File: src/rtl/hps_pixel_writer.sv
// HPS-to-SDRAM pixel writer: toggle req/ack PIO handshake, pixel FIFO, packing
// into 16-bit frame-buffer words, and X/Y/frame tracking for one write port.
module hps_pixel_writer #(
    parameter int H_ACTIVE   = 640,
    parameter int V_ACTIVE   = 480,
    parameter int FIFO_DEPTH = 8,
    parameter int PIX_W      = 10
) (
    input  logic             iCLK,
    input  logic             iRST,
    input  logic             iSTART,
    input  logic             iREQ_TOGGLE,
    input  logic [PIX_W-1:0] iPIX_DATA,
    output logic             oACK_TOGGLE,
    input  logic             iWR_READY,
    output logic             oWR,
    output logic [15:0]      oWR_DATA,
    output logic             oWR_LOAD,
    output logic [15:0]      oX_Cont,
    output logic [15:0]      oY_Cont,
    output logic             oFrame_Done,
    output logic [15:0]      oFrame_Cont,
    output logic             oABORT,
    output logic             oBUSY
);

    localparam int AW = $clog2(FIFO_DEPTH);

    typedef enum logic [1:0] {IDLE, LOAD, RUN, DONE} state_t;

    state_t           state;
    logic             req_s1, req_s2, req_s3;
    logic             st_s1, st_s2, st_s3;
    logic             pend;
    logic [PIX_W-1:0] mem [FIFO_DEPTH];
    logic [AW:0]      wr_ptr, rd_ptr;

    logic             req_edge, start_rise, req_now;
    logic             fifo_empty, fifo_full;
    logic             abort, push, pop, last_pix;
    logic [PIX_W-1:0] rd_pix;

    always_comb begin
        req_edge   = req_s2 ^ req_s3;
        start_rise = st_s2 & ~st_s3;
        req_now    = req_edge | pend;
        fifo_empty = (wr_ptr == rd_ptr);
        fifo_full  = (wr_ptr[AW] != rd_ptr[AW]) && (wr_ptr[AW-1:0] == rd_ptr[AW-1:0]);
        abort      = (state == RUN) && !st_s2;
        push       = (state == RUN) && !abort && req_now && !fifo_full;
        pop        = (state == RUN) && !abort && !fifo_empty && iWR_READY;
        last_pix   = (oX_Cont == 16'(H_ACTIVE - 1)) && (oY_Cont == 16'(V_ACTIVE - 1));
        rd_pix     = mem[rd_ptr[AW-1:0]];
    end

    always_ff @(posedge iCLK) begin
        if (push)
            mem[wr_ptr[AW-1:0]] <= iPIX_DATA;
    end

    always_ff @(posedge iCLK or posedge iRST) begin
        if (iRST) begin
            state       <= IDLE;
            req_s1      <= 1'b0;
            req_s2      <= 1'b0;
            req_s3      <= 1'b0;
            st_s1       <= 1'b0;
            st_s2       <= 1'b0;
            st_s3       <= 1'b0;
            pend        <= 1'b0;
            wr_ptr      <= '0;
            rd_ptr      <= '0;
            oACK_TOGGLE <= 1'b0;
            oWR         <= 1'b0;
            oWR_DATA    <= '0;
            oWR_LOAD    <= 1'b0;
            oX_Cont     <= '0;
            oY_Cont     <= '0;
            oFrame_Done <= 1'b0;
            oFrame_Cont <= '0;
            oABORT      <= 1'b0;
            oBUSY       <= 1'b0;
        end else begin
            req_s1      <= iREQ_TOGGLE;
            req_s2      <= req_s1;
            req_s3      <= req_s2;
            st_s1       <= iSTART;
            st_s2       <= st_s1;
            st_s3       <= st_s2;
            oWR         <= 1'b0;
            oWR_LOAD    <= 1'b0;
            oFrame_Done <= 1'b0;

            // Outside RUN every request is acked without a push; in RUN a
            // blocked request (FIFO full or abort cycle) stays pending.
            if (push || (req_now && state != RUN)) begin
                oACK_TOGGLE <= ~oACK_TOGGLE;
                pend        <= 1'b0;
            end else if (req_now) begin
                pend <= 1'b1;
            end

            if (push)
                wr_ptr <= wr_ptr + 1'b1;

            if (pop) begin
                rd_ptr   <= rd_ptr + 1'b1;
                oWR      <= 1'b1;
                oWR_DATA <= {1'b0, rd_pix[PIX_W-1 -: 5], rd_pix[PIX_W-1 -: 10]};
                if (!last_pix) begin
                    if (oX_Cont == 16'(H_ACTIVE - 1)) begin
                        oX_Cont <= '0;
                        oY_Cont <= oY_Cont + 16'd1;
                    end else begin
                        oX_Cont <= oX_Cont + 16'd1;
                    end
                end
            end

            case (state)
                IDLE: begin
                    if (start_rise) begin
                        state    <= LOAD;
                        oWR_LOAD <= 1'b1;
                        oBUSY    <= 1'b1;
                        oABORT   <= 1'b0;
                        wr_ptr   <= '0;
                        rd_ptr   <= '0;
                        oX_Cont  <= '0;
                        oY_Cont  <= '0;
                    end
                end
                LOAD: state <= RUN;
                RUN: begin
                    if (abort) begin
                        state  <= IDLE;
                        oBUSY  <= 1'b0;
                        oABORT <= 1'b1;
                        wr_ptr <= '0;
                        rd_ptr <= '0;
                    end else if (pop && last_pix) begin
                        state       <= DONE;
                        oBUSY       <= 1'b0;
                        oFrame_Done <= 1'b1;
                        oFrame_Cont <= oFrame_Cont + 16'd1;
                    end
                end
                DONE:    state <= IDLE;
                default: state <= IDLE;
            endcase
        end
    end

endmodule

File: config.mk
export PLATFORM = ihp-sg13g2
export DESIGN_NAME = hps_pixel_writer
export DESIGN_NICKNAME = d
export VERILOG_FILES = /design/src/rtl/hps_pixel_writer.sv
export SDC_FILE = /design/constraint.sdc
export NUM_CORES = 1
export LEC_CHECK = 0
export BUFFER_PORTS_ARGS = -buffer_cell sg13g2_buf_2
export CAP_MARGIN = 40
export CORE_ASPECT_RATIO = 0.75
export CORE_MARGIN = 22
export CORE_UTILIZATION = 60
export DETAILED_ROUTE_END_ITERATION = 6
export GPL_ROUTABILITY_DRIVEN = 0
export GPL_TIMING_DRIVEN = 0
export PLACE_DENSITY_LB_ADDON = 0.12
export SYNTH_ARGS = -nofsm -noshare
export SYNTH_HDL_FRONTEND = slang
export SYNTH_SLANG_ARGS = --single-unit
export TNS_END_PERCENT = 100
File: constraint.sdc
create_clock -name iCLK -period 2.6 [get_ports iCLK]
set_input_delay 0.13 -clock iCLK [delete_from_list [all_inputs] [get_ports iCLK]]
set_output_delay 0.13 -clock iCLK [all_outputs]
set_load 0.01 [all_outputs]
# Yosys cells after proc, flatten, opt, wreduce, memory -nomap -nowiden
# Memories as Yosys holds them, arrays and structs flattened.
# Cells that the tools add are included.
[op_classes] addsub=5 multipliers=0 div_mod_pow=0 magnitude_cmp=0 eq_ne=12 shift=0 muxes=39 n_bitwise=6 n_reduce_logical=22
[ops] operator="two-way mux 16 bit" count=10
[ops] operator="adder 16 x 1 -> 16 bit (second input constant)" count=3
[ops] operator="two-way mux 4 bit" count=6
[ops] operator="== test 16 x 10 -> 1 bit (second input constant)" count=1
[ops] operator="== test 16 x 9 -> 1 bit (second input constant)" count=1
[ops] operator="one-hot mux 4 bit (2 select lines)" count=2
[ops] operator="two-way mux 1 bit" count=15
[ops] operator="logical AND 1 bit" count=10
[ops] operator="AND reduction 3 bit" count=3
[ops] operator="adder 4 x 1 -> 4 bit (second input constant)" count=2
[ops] operator="one-hot mux 2 bit (4 select lines)" count=1
[ops] operator="two-way mux 2 bit" count=3
[ops] operator="inequality test 2 bit (second input constant)" count=3
[ops] operator="== test 2 bit (second input constant)" count=2
[ops] operator="== test 4 bit" count=1
[ops] operator="logical NOT 1 bit" count=4
[ops] operator="one-hot mux 1 bit (2 select lines)" count=2
[ops] operator="nonzero test 2 bit" count=2
[ops] operator="== test 3 bit" count=1
[ops] operator="inequality test 3 x 2 -> 1 bit (second input constant)" count=1
[ops] operator="NOT 1 bit" count=3
[ops] operator="== test 2 x 1 -> 1 bit (second input constant)" count=1
[ops] operator="logical NOT 2 bit" count=1
[ops] operator="AND reduction 2 bit" count=1
[ops] operator="5 further kinds" count=5
[word_totals] register_bits=86 latch_bits=0 mem_bits_rw=80 rom_bits=0 in_bits=15 output_inout_bits=70 elab_cells=105 memories=1
[mem_list] name="mem" depth=8 word_bits=10 rd=1 rd_clocked_by_memory_dff=0 write_ports=1 line="35" rtl="logic [PIX_W-1:0] mem [FIFO_DEPTH];"

# Logic depth before layout (Yosys ltp)
# Gate-level depths: netlist of the first run.
[logic_depth] word_depth=10 mapped_depth=9 ltp_nobuf=6

# Least setup slack after synthesis of the first run
# No wires, ideal clock.
[synth_path] path_type="register to register" from="register oX_Cont[2]" to="register oFrame_Cont[11]" setup_ns=0.124 t_arrival_ns=1.298 t_required_ns=2.476 path_slack_ns=1.178 path_stages_with_launch=8 n_path_buf=2 period_less_slack_ns=1.422 path_cell_list="dfrbpq_1 > nand4_1 > buf_1 > nor4_2 > and4_1 > buf_8 > and4_1 > xor2_1"
[synth_via] elab_chain_len=4
[synth_lines] item="start: declaration" line="19" rtl="output logic [15:0] oX_Cont,"
[synth_lines] item="start signal: assignment" line="115" rtl="oX_Cont <= oX_Cont + 16'd1;"
[synth_lines] item="== test 16 x 10 -> 1 bit" line="52" rtl="last_pix = (oX_Cont == 16'(H_ACTIVE - 1)) && (oY_Cont == 16'(V_ACTIVE - 1));"
[synth_lines] item="logical AND 1 bit" line="52"
[synth_lines] item="logical AND 1 bit" line="141" rtl="end else if (pop && last_pix) begin"
[synth_lines] item="AND reduction 3 bit (no line)"
[synth_lines] item="end signal: assignment" line="145" rtl="oFrame_Cont <= oFrame_Cont + 16'd1;"
[synth_lines] item="end: declaration" line="22" rtl="output logic [15:0] oFrame_Cont,"
# No other way between the ends.
# A chain may end at the register's enable or synchronous reset.

# Final worst setup path of the first run
[layout_path] from="register oX_Cont[0]" to="register oY_Cont[13]"
[layout_via] elab_chain_len=6 elab_cells_between_ends=7 cone_classes="1 x eq/ne; 5 x mux; 1 x reduce/logical"
[layout_lines] item="== test 16 x 10 -> 1 bit (*)" line="52, 111"
[layout_lines] item="two-way mux 16 bit or logical AND 1 bit (tied branches)" line="111, 52"
[layout_lines] item="two-way mux 16 bit (*)" line="110" rtl="if (!last_pix) begin"
[layout_lines] item="two-way mux 16 bit (*)" line="106" rtl="if (pop) begin"
[layout_lines] item="two-way mux 16 bit" line="122" rtl="if (start_rise) begin"
[layout_lines] item="two-way mux 16 bit (*)" line="120" rtl="case (state)"
[layout_lines] item="end signal: assignment" line="113" rtl="oY_Cont <= oY_Cont + 16'd1;"
[layout_lines] item="end: declaration" line="20" rtl="output logic [15:0] oY_Cont,"
# Mark *: on every way between the ends. The rest lies on a longest branch, timed or not.

==> qor.yml, run 1 <==
cts_root_buf: "buf_8"
clkSinkCount: 161
p_leak_nw: 481
synth_cell_types: 34
port_buffers: 73
detail-route-antenna-nets: 0
final_nets: 892
syn_inst: 631
fin_skew_ns: 0.00719
cts_max_level: 5
placed_area_um2: 15400
nWellTaps: 0
wl_per_cell_um: 30.6
synth_area_um2: 13900
area_growth_pct: 22.2
path_class: "register to register"
fp-row-count: 34
hp-class: "input pin to register"
totalPowerFinal_mw: 6.97
core_um2: 22500
fin_crit_sh_pct: 79.5
die-width_um: 220
ios: 85
cts.repair.resized: 0
fin_area_um2: 16900
tightestPinTransition_ns: 0.430
utilization_pct: 75.3
start_util_pct: 61.6
clkTransAtPathRegs_ns: 0.03
grt_max_degree: 17
yosysWarnings: 1
drv_fanout: 1
die_area_um2: 38600
layout-drive-gt1-share_pct: 17.0
tritoncts: "done"
max_freq_mhz: 484
synth_common_cells: "161 x dfrbpq_1, 83 x mux2_1, 38 x buf_1"
wirelength_um: 26800
diodes: 0
slew_headroom_pct: 82.9
yosys.area.top_type: "dfrbpq_1"
num_vias: 5404
finalSetupTns_ns: 0
cap_viol_max_count: 0
required_ns: 2.84
final-max-slew-violation-count: 0
synthMostInstantiatedCell: "dfrbpq_1"
period_minus_slack_ns: 2.07
clockBufferDepth: 3
finalHoldViolCount: 0
yosys-top-cells-area: "dfrbpq_1 57%, mux2_1 11%, mux4_1 5.5%, xnor2_1 2.6%, o21ai_1 2.3%"
ys_seq_area_share_pct: 56.9
die_h_um: 176
grt_setup_unrepaired: "no"
path_max_fanout: 8
setup_violations: 0
grt_first_pass_wirelength_um: 41200
overflow: 0
synth.avg_cell_area_um2: 22.0
end_kind: "register"
hpwlAfterDp_um: 20300
cts_hold_buf: 2
synth-main-ff-cell: "dfrbpq_1"
violations: "fanout limit"
grt_pass1_vias: 5810
p_per_area_nw_per_um2: 411
arrival_ns: 2.31
peakVddDrop_uv: 5570
start_kind: "register"
ys_seq_elements: 161
via_per_inst: 6.17
drcViolationCount: 0
drt_iter0_markers: 217
cts_setup_buffers: 0
antenna_found_initial: 0
clock_latency_ns: 0.37
track_usage_pct: 9.28
cts_made_buffers: 49
status: "finished with violations"
synth_top_area_share_pct: 56.9
drt_pass1_iterations: 4
[layer usage]
| layer | track usage [%] | vias up | wire (um) |
|---|---|---|---|
| Metal1 | - | 2781 | - |
| Metal2 | 22.8 | 2503 | 14200 |
| Metal3 | 15.1 | 120 | 12100 |
| Metal5 | 0 | - | 0 |
| Metal4 | 0.0115 | 0 | 572 |
[metrics by stage]
step | cells | hold slack [ns] | setup slack, ns
finish | 876 | 0.0574 | 0.532
global placement | 783 | 0.185 | 0.279
floorplan | 710 | 0.162 | 0.858
CTS | 876 | 0.0475 | 0.572
global route | 876 | 0.0456 | 0.374
detailed placement | 824 | 0.186 | 0.626
[critical path, cell delays in order (launching register included)]
cell and delay, ns:
dfrbpq_1 0.25, nand4_1 0.26, nor4_2 0.41, nand4_1 0.23, buf_4 0.13, buf_1 0.16, buf_8 0.12, buf_1 0.15
o21ai_1 0.15, a21oi_1 0.09
[kinds of logic (layout without fill, tap and decap cells)]
kind of cell,after synthesis,in the layout,share of synthesized area [%]
flip-flops,161,161,56.9
multiplexers,103,103,16.3
other,2,81,0.105
AND/OR/NAND/NOR,183,183,13.1
buffers and inverters,73,239,4.64
XOR/XNOR,46,46,4.81
AO/OA/AOI/OAI,63,63,4.17
[cell type report]
cell class | count | area, um^2
buffer | 57 | 557
clock buffer | 49 | 1500
clock inverter | 1 | 5.44
fill | 868 | 5570
inverter | 16 | 87.1
multi-input combinational | 395 | 5330
sequential | 161 | 7890
tie | 81 | 588
timing repair buffer | 116 | 992
[final timing paths]
| check | from | endpoint | slack [ns] | cells after the start |
|---|---|---|---|---|
| min in group asynchronous | iRST | oY_Cont[9] | 0.34 | 4 |
| setup / recovery | oX_Cont[0] | oY_Cont[13] | 0.53 | 9 |
| setup reg to reg | oX_Cont[0] | oY_Cont[13] | 0.53 | 9 |
| max in group asynchronous | iRST | oX_Cont[12] | 1.46 | 7 |
| hold reg to reg | st_s1 | st_s2 | 0.19 | 0 |
| hold / removal | iPIX_DATA[8] | mem[6][8] | 0.06 | 2 |
[cell usage in the layout, fill, tap and decap left out, types with 4 or more instances in the layout]
master and n:
nand4_1 19, mux2_1 83, a21oi_1 26, buf_8 35, or3_1 9, buf_2 81
buf_16 17, and4_1 10, buf_1 79, dfrbpq_1 161, xnor2_1 25, nor4_2 4
and2_1 9, xor2_1 21, nor2_1 28, inv_1 17, o21ai_1 35, mux4_1 20
tiehi 80, nor2b_1 13, nand2_1 34, and3_1 6, nor4_1 8, nor3_1 10
buf_4 8, or4_1 4, nand3_1 17
[registers in the layout, indices dropped and copies added (netlist names), 2 cells and up]
name and cells:
rd_ptr 4, wr_ptr 4, oX_Cont 16, mem 80
oWR_DATA 10, oFrame_Cont 16, oY_Cont 16, state 2
[report_power, final]
part / internal, mW / switching (mW)
clock: 1.82 / 0.806
sequential: 3.66 / 0.0935
combinational: 0.301 / 0.280
total: 5.79 / 1.18
No activity file was read; power rests on OpenSTA's default activity.
==> run 2: changes to the inputs <==
--- a/config.mk
+++ b/config.mk
@@ -5,11 +5,12 @@
 export SDC_FILE = /design/constraint.sdc
 export NUM_CORES = 1
 export LEC_CHECK = 0
+export ABC_AREA = 1
 export BUFFER_PORTS_ARGS = -buffer_cell sg13g2_buf_2
 export CAP_MARGIN = 40
 export CORE_ASPECT_RATIO = 0.75
 export CORE_MARGIN = 22
-export CORE_UTILIZATION = 60
+export CORE_UTILIZATION = 52
 export DETAILED_ROUTE_END_ITERATION = 6
 export GPL_ROUTABILITY_DRIVEN = 0
 export GPL_TIMING_DRIVEN = 0
==> constraint.sdc (replaced) <==
create_clock -name iCLK -period 1.8 [get_ports iCLK]
set_input_delay 0.09 -clock iCLK [delete_from_list [all_inputs] [get_ports iCLK]]
set_output_delay 0.09 -clock iCLK [all_outputs]
set_load 0.01 [all_outputs]
==> run 2 against run 1 <==
The run still ends with fanout limit unresolved. Area after synthesis fell by 2.3%. Sequential share of layout area barely moved. Sequential power rose by 43%. Combinational power rose by 60%. Wire length rose by 6.3%. Global-route usage fell by 0.18 points. Largest power group unchanged. Clock skew rose by 0.0027 ns. Die area rose by 9.8%. Maximum frequency rose by 22%. Worst setup slack got worse by 0.43 ns.
==> qor.yml, run 2 <==
drt_iter0_markers: 287  # was 217
yosys-top-cells-area: "dfrbpq_1 58%, o21ai_1 8.2%, nand2_1 6.2%, a21oi_1 4.2%, nor2_1 3.3%"  # was dfrbpq_1 57%, mux2_1 11%, mux4_1 5.5%, xnor2_1 2.6%, o21ai_1 2.3%
end_kind: "register"  # unchanged
required_ns: 2.04  # was 2.84 ns
grt_first_pass_wirelength_um: 43700  # was 41200 um
ys_seq_area_share_pct: 58.2  # was 56.9%
p_leak_nw: 633  # was 481 nW
totalPowerFinal_mw: 10.1  # was 6.97 mW
synth_area_um2: 13500  # was 13900 um^2
syn_inst: 830  # was 631
synth-main-ff-cell: "dfrbpq_1"  # unchanged
hp-start: "iPIX_DATA[8]"  # unchanged
via_per_inst: 5.69  # was 6.17
layout_common_cells: "157 x dfrbpq_1, 122 x o21ai_1, 111 x nand2_1"  # was 161 x dfrbpq_1, 83 x mux2_1, 81 x buf_2
synth.avg_cell_area_um2: 16.3  # was 22.0 um^2
arrival_ns: 1.94  # was 2.31 ns
grt_pass1_vias: 6524  # was 5810
start_util_pct: 53.5  # was 61.6%
final_nets: 1131  # was 892
synth_common_cells: "161 x dfrbpq_1, 122 x o21ai_1, 115 x nand2_1"  # was 161 x dfrbpq_1, 83 x mux2_1, 38 x buf_1
p_seq_share_pct: 53.1  # was 53.9%
period_minus_slack_ns: 1.70  # was 2.07 ns
layout-drive-gt1-share_pct: 15.6  # was 17.0%
clockBufferDepth: 3  # unchanged
fp-row-count: 36  # was 34
finalSetupTns_ns: 0  # unchanged
die-width_um: 230  # was 220 um
final-max-slew-violation-count: 0  # unchanged
peakVddDrop_uv: 9440  # was 5570 uV
setup_violations: 0  # unchanged
cts_max_level: 5  # unchanged
p_per_area_nw_per_um2: 595  # was 411 nW/um^2
path_class: "register to register"  # unchanged
holdPathEnd: "mem[7][8]"  # was mem[6][8]
tritoncts: "done"  # unchanged
largest_register_ffs: 80  # unchanged
drcViolationCount: 0  # unchanged
area_growth_pct: 25.3  # was 22.2%
num_vias: 6342  # was 5404
antenna_found_initial: 0  # unchanged
ys_seq_elements: 161  # unchanged
reg2reg_from: "state[1]"  # was oX_Cont[0]
synthMostInstantiatedCell: "dfrbpq_1"  # unchanged
start_kind: "register"  # unchanged
overflow: 0  # unchanged
track_usage_pct: 9.10  # was 9.28%
synth_cell_types: 31  # was 34
drv_fanout: 1  # unchanged
fin_skew_ns: 0.00992  # was 0.00719 ns
clkSinkCount: 161  # unchanged
holdWs_ns: 0.0472  # was 0.0574 ns
yosys.area.top_type: "dfrbpq_1"  # unchanged
wirelength_um: 28500  # was 26800 um
max_freq_mhz: 588  # was 484 MHz
diodes: 0  # unchanged
hold_depth: 3  # was 2
drt_pass1_iterations: 5  # was 4
grt_max_degree: 17  # unchanged
hpwlAfterDp_um: 21600  # was 20300 um
p_int_mw: 8.24  # was 5.79 mW
ios: 85  # unchanged
cts_made_buffers: 49  # unchanged
slew_headroom_pct: 82.7  # was 82.9%
core_um2: 25300  # was 22500 um^2
status: "finished with violations"  # unchanged
hp-class: "input pin to register"  # unchanged
tightestPinTransition_ns: 0.435  # was 0.430 ns
synth_top_area_share_pct: 58.2  # was 56.9%
violations: "fanout limit"  # unchanged
n_fill_cell: 1269  # was 868
fin_crit_sh_pct: 94.4  # was 79.5%
wl_per_cell_um: 25.6  # was 30.6 um
finalHoldViolCount: 0  # unchanged
clock_latency_ns: 0.37  # about the same
port_buffers: 83  # was 73
path_max_fanout: 3  # was 8
detail-route-antenna-nets: 0  # unchanged
yosysWarnings: 1  # unchanged
grt_setup_unrepaired: "yes"  # was no
final_common_cell: "dfrbpq_1"  # unchanged
rr_endpoint: "oX_Cont[14]"  # was oY_Cont[13]
swShare_pct: 18.3  # was 16.9%
rrSetupSlack_ns: 0.10  # was 0.53 ns
clkPwrFrac_pct: 37.7  # about the same
r2r_cells: 14  # was 9
comb_power_share_pct: 9.2  # was 8.3%
die_area_um2: 42300  # was 38600 um^2
cap_viol_max_count: 0  # unchanged
clkTransAtPathRegs_ns: 0.03  # about the same
die_h_um: 184  # was 176 um
p_sw_mw: 1.85  # was 1.18 mW
nWellTaps: 0  # unchanged
cts_root_buf: "buf_8"  # unchanged
[run 2: what timing repair did]
item                       4_1_cts  5_1_grt
hold buffers                     2        0
setup buffers                    0       20
gates resized for setup          1       13
pin swaps                        0       12
setup endpoints to repair        1       11
hold endpoints to repair         2        0
[run 2: power groups by stage]
stage	sequential, mW	clock [mW]	combinational [mW]
after floorplan	5.38	0	0.530
after global placement	5.40	0	0.879
after detailed placement	5.40	0	0.910
after CTS	5.37	3.82	0.922
after global routing	5.40	3.98	1.05
final	5.36	3.80	0.929
[run 2: logic make-up after synthesis]
group                     after synthesis  synth area share [%]
AOI/OAI and AO/OA                     188                  12.7
other                                   2                 0.107
xor gates and xnor gates               23                  2.46
buffers and inverters                 131                  6.43
and+or+nand+nor                       325                  20.1
DFF                                   161                  58.2
[run 2: metrics by stage]
step	area [um^2]	setup WS [ns]	utilization, %	instances
after floorplan	14100	0.0975	-	909
after CTS	16800	0.00960	66.3	1095
final	17000	0.101	67.0	1115
after global placement	14900	-0.498	58.7	992
after detailed placement	15200	-0.0870	60.2	1043
after global routing	17000	-0.0370	67.0	1115
[run 2: per-layer routing]
| layer | wire, um | GRT usage [%] | part of all wire (%) |
|---|---|---|---|
| Metal2 | 13600 | 20.5 | 48 |
| Metal3 | 14200 | 16.2 | 50 |
| Metal5 | 58 | 0.0665 | 0.20 |
| Metal4 | 714 | 0.0313 | 2.5 |
[run 2: worst max-delay path, cell delays in order, from the launching register on]
cell      delay (ns)
dfrbpq_2        0.19
inv_4           0.03
nor2_2          0.06
nand2_2         0.08
nor2b_2         0.05
nor2b_2         0.14
inv_1           0.12
nor3_2          0.13
and2_1          0.15
nand2_1         0.13
nor3_1          0.17
nand2_1         0.10
nor2b_1         0.09
nor2_1          0.05
nor3_1          0.07
[run 2: layout make-up]
| cell class | instances | area, um^2 | share of cell area [%] |
|---|---|---|---|
| Buffer | 45 | 383 | 2.25 |
| Clock buffer | 49 | 1500 | 8.86 |
| Clock inverter | 1 | 5.44 | 0.0321 |
| Inverter | 86 | 488 | 2.87 |
| Multi-Input combinational cell | 536 | 4810 | 28.3 |
| Sequential cell | 161 | 7890 | 46.5 |
| Tie cell | 81 | 588 | 3.46 |
| Timing Repair Buffer | 156 | 1310 | 7.71 |
[run 2: worst max path at each step]
| stage | slack (ns) | from | cells past startpoint | to |
|---|---|---|---|---|
| after floorplan | 0.1 | iRST | 1 | oABORT |
| after global placement | -0.50 | iRST | 2 | oY_Cont[11] |
| after detailed placement | -0.09 | state[1] | 16 | oX_Cont[6] |
| after CTS | 0.01 | state[1] | 16 | oX_Cont[6] |
| after global routing | -0.04 | state[1] | 16 | oX_Cont[6] |
| final | 0.10 | state[1] | 14 | oX_Cont[14] |
==> run 3: changes to the inputs <==
--- a/config.mk
+++ b/config.mk
@@ -8,9 +8,11 @@
 export ABC_AREA = 1
 export BUFFER_PORTS_ARGS = -buffer_cell sg13g2_buf_2
 export CAP_MARGIN = 40
+export CELL_PAD_IN_SITES_DETAIL_PLACEMENT = 1
+export CELL_PAD_IN_SITES_GLOBAL_PLACEMENT = 1
 export CORE_ASPECT_RATIO = 0.75
 export CORE_MARGIN = 22
-export CORE_UTILIZATION = 52
+export CORE_UTILIZATION = 42
 export DETAILED_ROUTE_END_ITERATION = 6
 export GPL_ROUTABILITY_DRIVEN = 0
 export GPL_TIMING_DRIVEN = 0
==> run 3 against run 2 <==
The flow still finishes with violations (fanout limit). Wire length increased by 12%. Design area decreased by 0.20%. Global-route usage decreased by 0.49 points. Worst hold slack lost 0.0023 ns. Total power is 0.77% higher. Clock skew about the same. Via count is 3.0% lower. Worst setup slack improved by 0.015 ns. Critical path type unchanged. Largest power group unchanged.
==> qor.yml, run 3 (synthesized netlist as in run 2, its figures left out) <==
largest_register_ffs: 80  # unchanged
start_util_pct: 43.3  # was 53.5%
crit_family: "simple AND/OR/NAND/NOR gates"  # unchanged
path_class: "register to register"  # unchanged
core_um2: 31300  # was 25300 um^2
layout-drive-gt1-share_pct: 15.9  # was 15.6%
clkSinkCount: 161  # unchanged
slew_headroom_pct: 83.9  # was 82.7%
utilization_pct: 54.2  # was 67.0%
drv_fanout: 1  # unchanged
setup_violations: 0  # unchanged
final_common_cell: "dfrbpq_1"  # unchanged
fp-row-count: 40  # was 36
fin_cells: 1107  # was 1115
die_area_um2: 50200  # was 42300 um^2
num_vias: 6153  # was 6342
slowest_stage: "dfrbpq_1"  # was dfrbpq_2
grt_pass1_vias: 6747  # was 6524
n_fill_cell: 2085  # was 1269
violations: "fanout limit"  # unchanged
via_per_inst: 5.56  # was 5.69
antenna_found_initial: 0  # unchanged
diodes: 0  # unchanged
end_kind: "register"  # unchanged
status: "finished with violations"  # unchanged
cts_made_buffers: 49  # unchanged
wirelength_um: 32000  # was 28500 um
cts_max_level: 5  # unchanged
clkTransAtPathRegs_ns: 0.03  # about the same
period_minus_slack_ns: 1.68  # was 1.70 ns
tightestPinTransition_ns: 0.404  # was 0.435 ns
arrival_ns: 1.93  # was 1.94 ns
p_leak_nw: 906  # was 633 nW
path_max_fanout: 4  # was 3
drt_pass1_iterations: 4  # was 5
clockBufferDepth: 3  # unchanged
area_growth_pct: 25.0  # was 25.3%
ios: 85  # unchanged
cp_cell_sequence: "inv_1 > nor3_2 > nand2_2 > nor2_2 > nand4_1 > nor3_2 > nand3_1 > nor3_2 > buf_1 > nor2_1 > nor2_1"  # was inv_4 > nor2_2 > nand2_2 > nor2b_2 > nor2b_2 > inv_1 > nor3_2 > and2_1 > nand2_1 > nor3_1 > nand2_1 > nor2b_1 > nor2_1 > nor3_1
layout_common_cells: "161 x dfrbpq_1, 122 x o21ai_1, 110 x nand2_1"  # was 157 x dfrbpq_1, 122 x o21ai_1, 111 x nand2_1
fin_crit_sh_pct: 93.6  # was 94.4%
die_h_um: 200  # was 184 um
cap_viol_max_count: 0  # unchanged
drt_iter0_markers: 235  # was 287
reg2reg_from: "oX_Cont[6]"  # was state[1]
die-width_um: 251  # was 230 um
required_ns: 2.05  # was 2.04 ns
finalHoldViolCount: 0  # unchanged
cpMostUsedCell: "nor3_2"
finalSetupTns_ns: 0  # unchanged
clock_latency_ns: 0.38  # was 0.37 ns
holdWs_ns: 0.0450  # was 0.0472 ns
max_freq_mhz: 594  # was 588 MHz
crit_path_start: "oX_Cont[6]"  # was state[1]
final-max-slew-violation-count: 0  # unchanged
overflow: 0  # unchanged
peakVddDrop_uv: 6140  # was 9440 uV
place_inst: 1043  # unchanged
cts_root_buf: "buf_8"  # unchanged
detail-route-antenna-nets: 0  # unchanged
slowest_delay_ns: 0.21  # was 0.19 ns
fin_skew_ns: 0.00957  # was 0.00992 ns
hp-class: "input pin to register"  # unchanged
p_per_area_nw_per_um2: 600  # was 595 nW/um^2
start_kind: "register"  # unchanged
grt_first_pass_wirelength_um: 48100  # was 43700 um
nWellTaps: 0  # unchanged
track_usage_pct: 8.61  # was 9.10%
hp-start: "iPIX_DATA[8]"  # unchanged
drcViolationCount: 0  # unchanged
final_nets: 1123  # was 1131
wl_per_cell_um: 28.9  # was 25.6 um
hpwlAfterDp_um: 24100  # was 21600 um
port_buffers: 83  # unchanged
cp_num_buf_inv: 2  # unchanged
tritoncts: "done"  # unchanged
grt_max_degree: 17  # unchanged
==> run 3: final cells by class <==
type	instances	area (um^2)	area share [%]
plain buffers	45	383	2.26
clock buffers	49	1500	8.88
clock inverters	1	5.44	0.0321
inverters	86	490	2.89
multi-input cells	536	4830	28.5
flip-flops and latches	161	7890	46.6
tie cells	81	588	3.47
repair buffers	148	1260	7.42
==> run 3: through the flow <==
step	total power, mW	instance area, um^2	worst slack [ns]
3_5_place_dp	6.35	15200	-0.130
3_3_place_gp	6.32	14900	-0.541
2_1_floorplan	5.91	14100	0.0975
6_report	10.2	16900	0.116
4_1_cts	10.2	16800	0.00557
5_1_grt	10.5	16900	-0.0535
==> run 3: report_power, final <==
part / internal, mW / switching, mW / total [mW]
clock network: 2.64 / 1.21 / 3.85
registers: 5.21 / 0.156 / 5.36
logic: 0.394 / 0.566 / 0.960
==> run 3: path summary, 6_finish.rpt <==
path                       slack (ns)          end  cells after the start
max in group asynchronous        1.10   oY_Cont[1]                      5
max reg2reg                      0.12  oY_Cont[14]                     11
max                              0.12  oY_Cont[14]                     11
min reg2reg                      0.19       req_s2                      0
min                              0.04    mem[7][8]                      3
min in group asynchronous        0.29   oX_Cont[2]                      4
==> run 3: routing by layer <==
layer | share of wire, % | track usage, % | up-vias | wire, um
Metal1 | - | - | 3313 | -
Metal2 | 51 | 19.9 | 2792 | 16400
Metal3 | 48 | 15.0 | 48 | 15400
Metal4 | 0.64 | 0 | 0 | 204
Metal5 | 0 | 0 | - | 0
==> run 3: timing repair <==
item | 4_1_cts | 5_1_grt
endpoints found under the hold margin | 2 | 0
cloned | 0 | 0
setup buffers | 3 | 9
endpoints found under the setup margin | 5 | 32
pin swaps | 3 | 6
hold buffers | 2 | 0
gates resized for setup | 5 | 11
==> run 3: worst reg2reg max path: cells and delay by family, from the launching register on <==
kind | cells | stage delay [ns]
AND/OR/NAND/NOR | 9 | 1.15
buffers and inverters | 2 | 0.21
flip-flops | 1 | 0.21
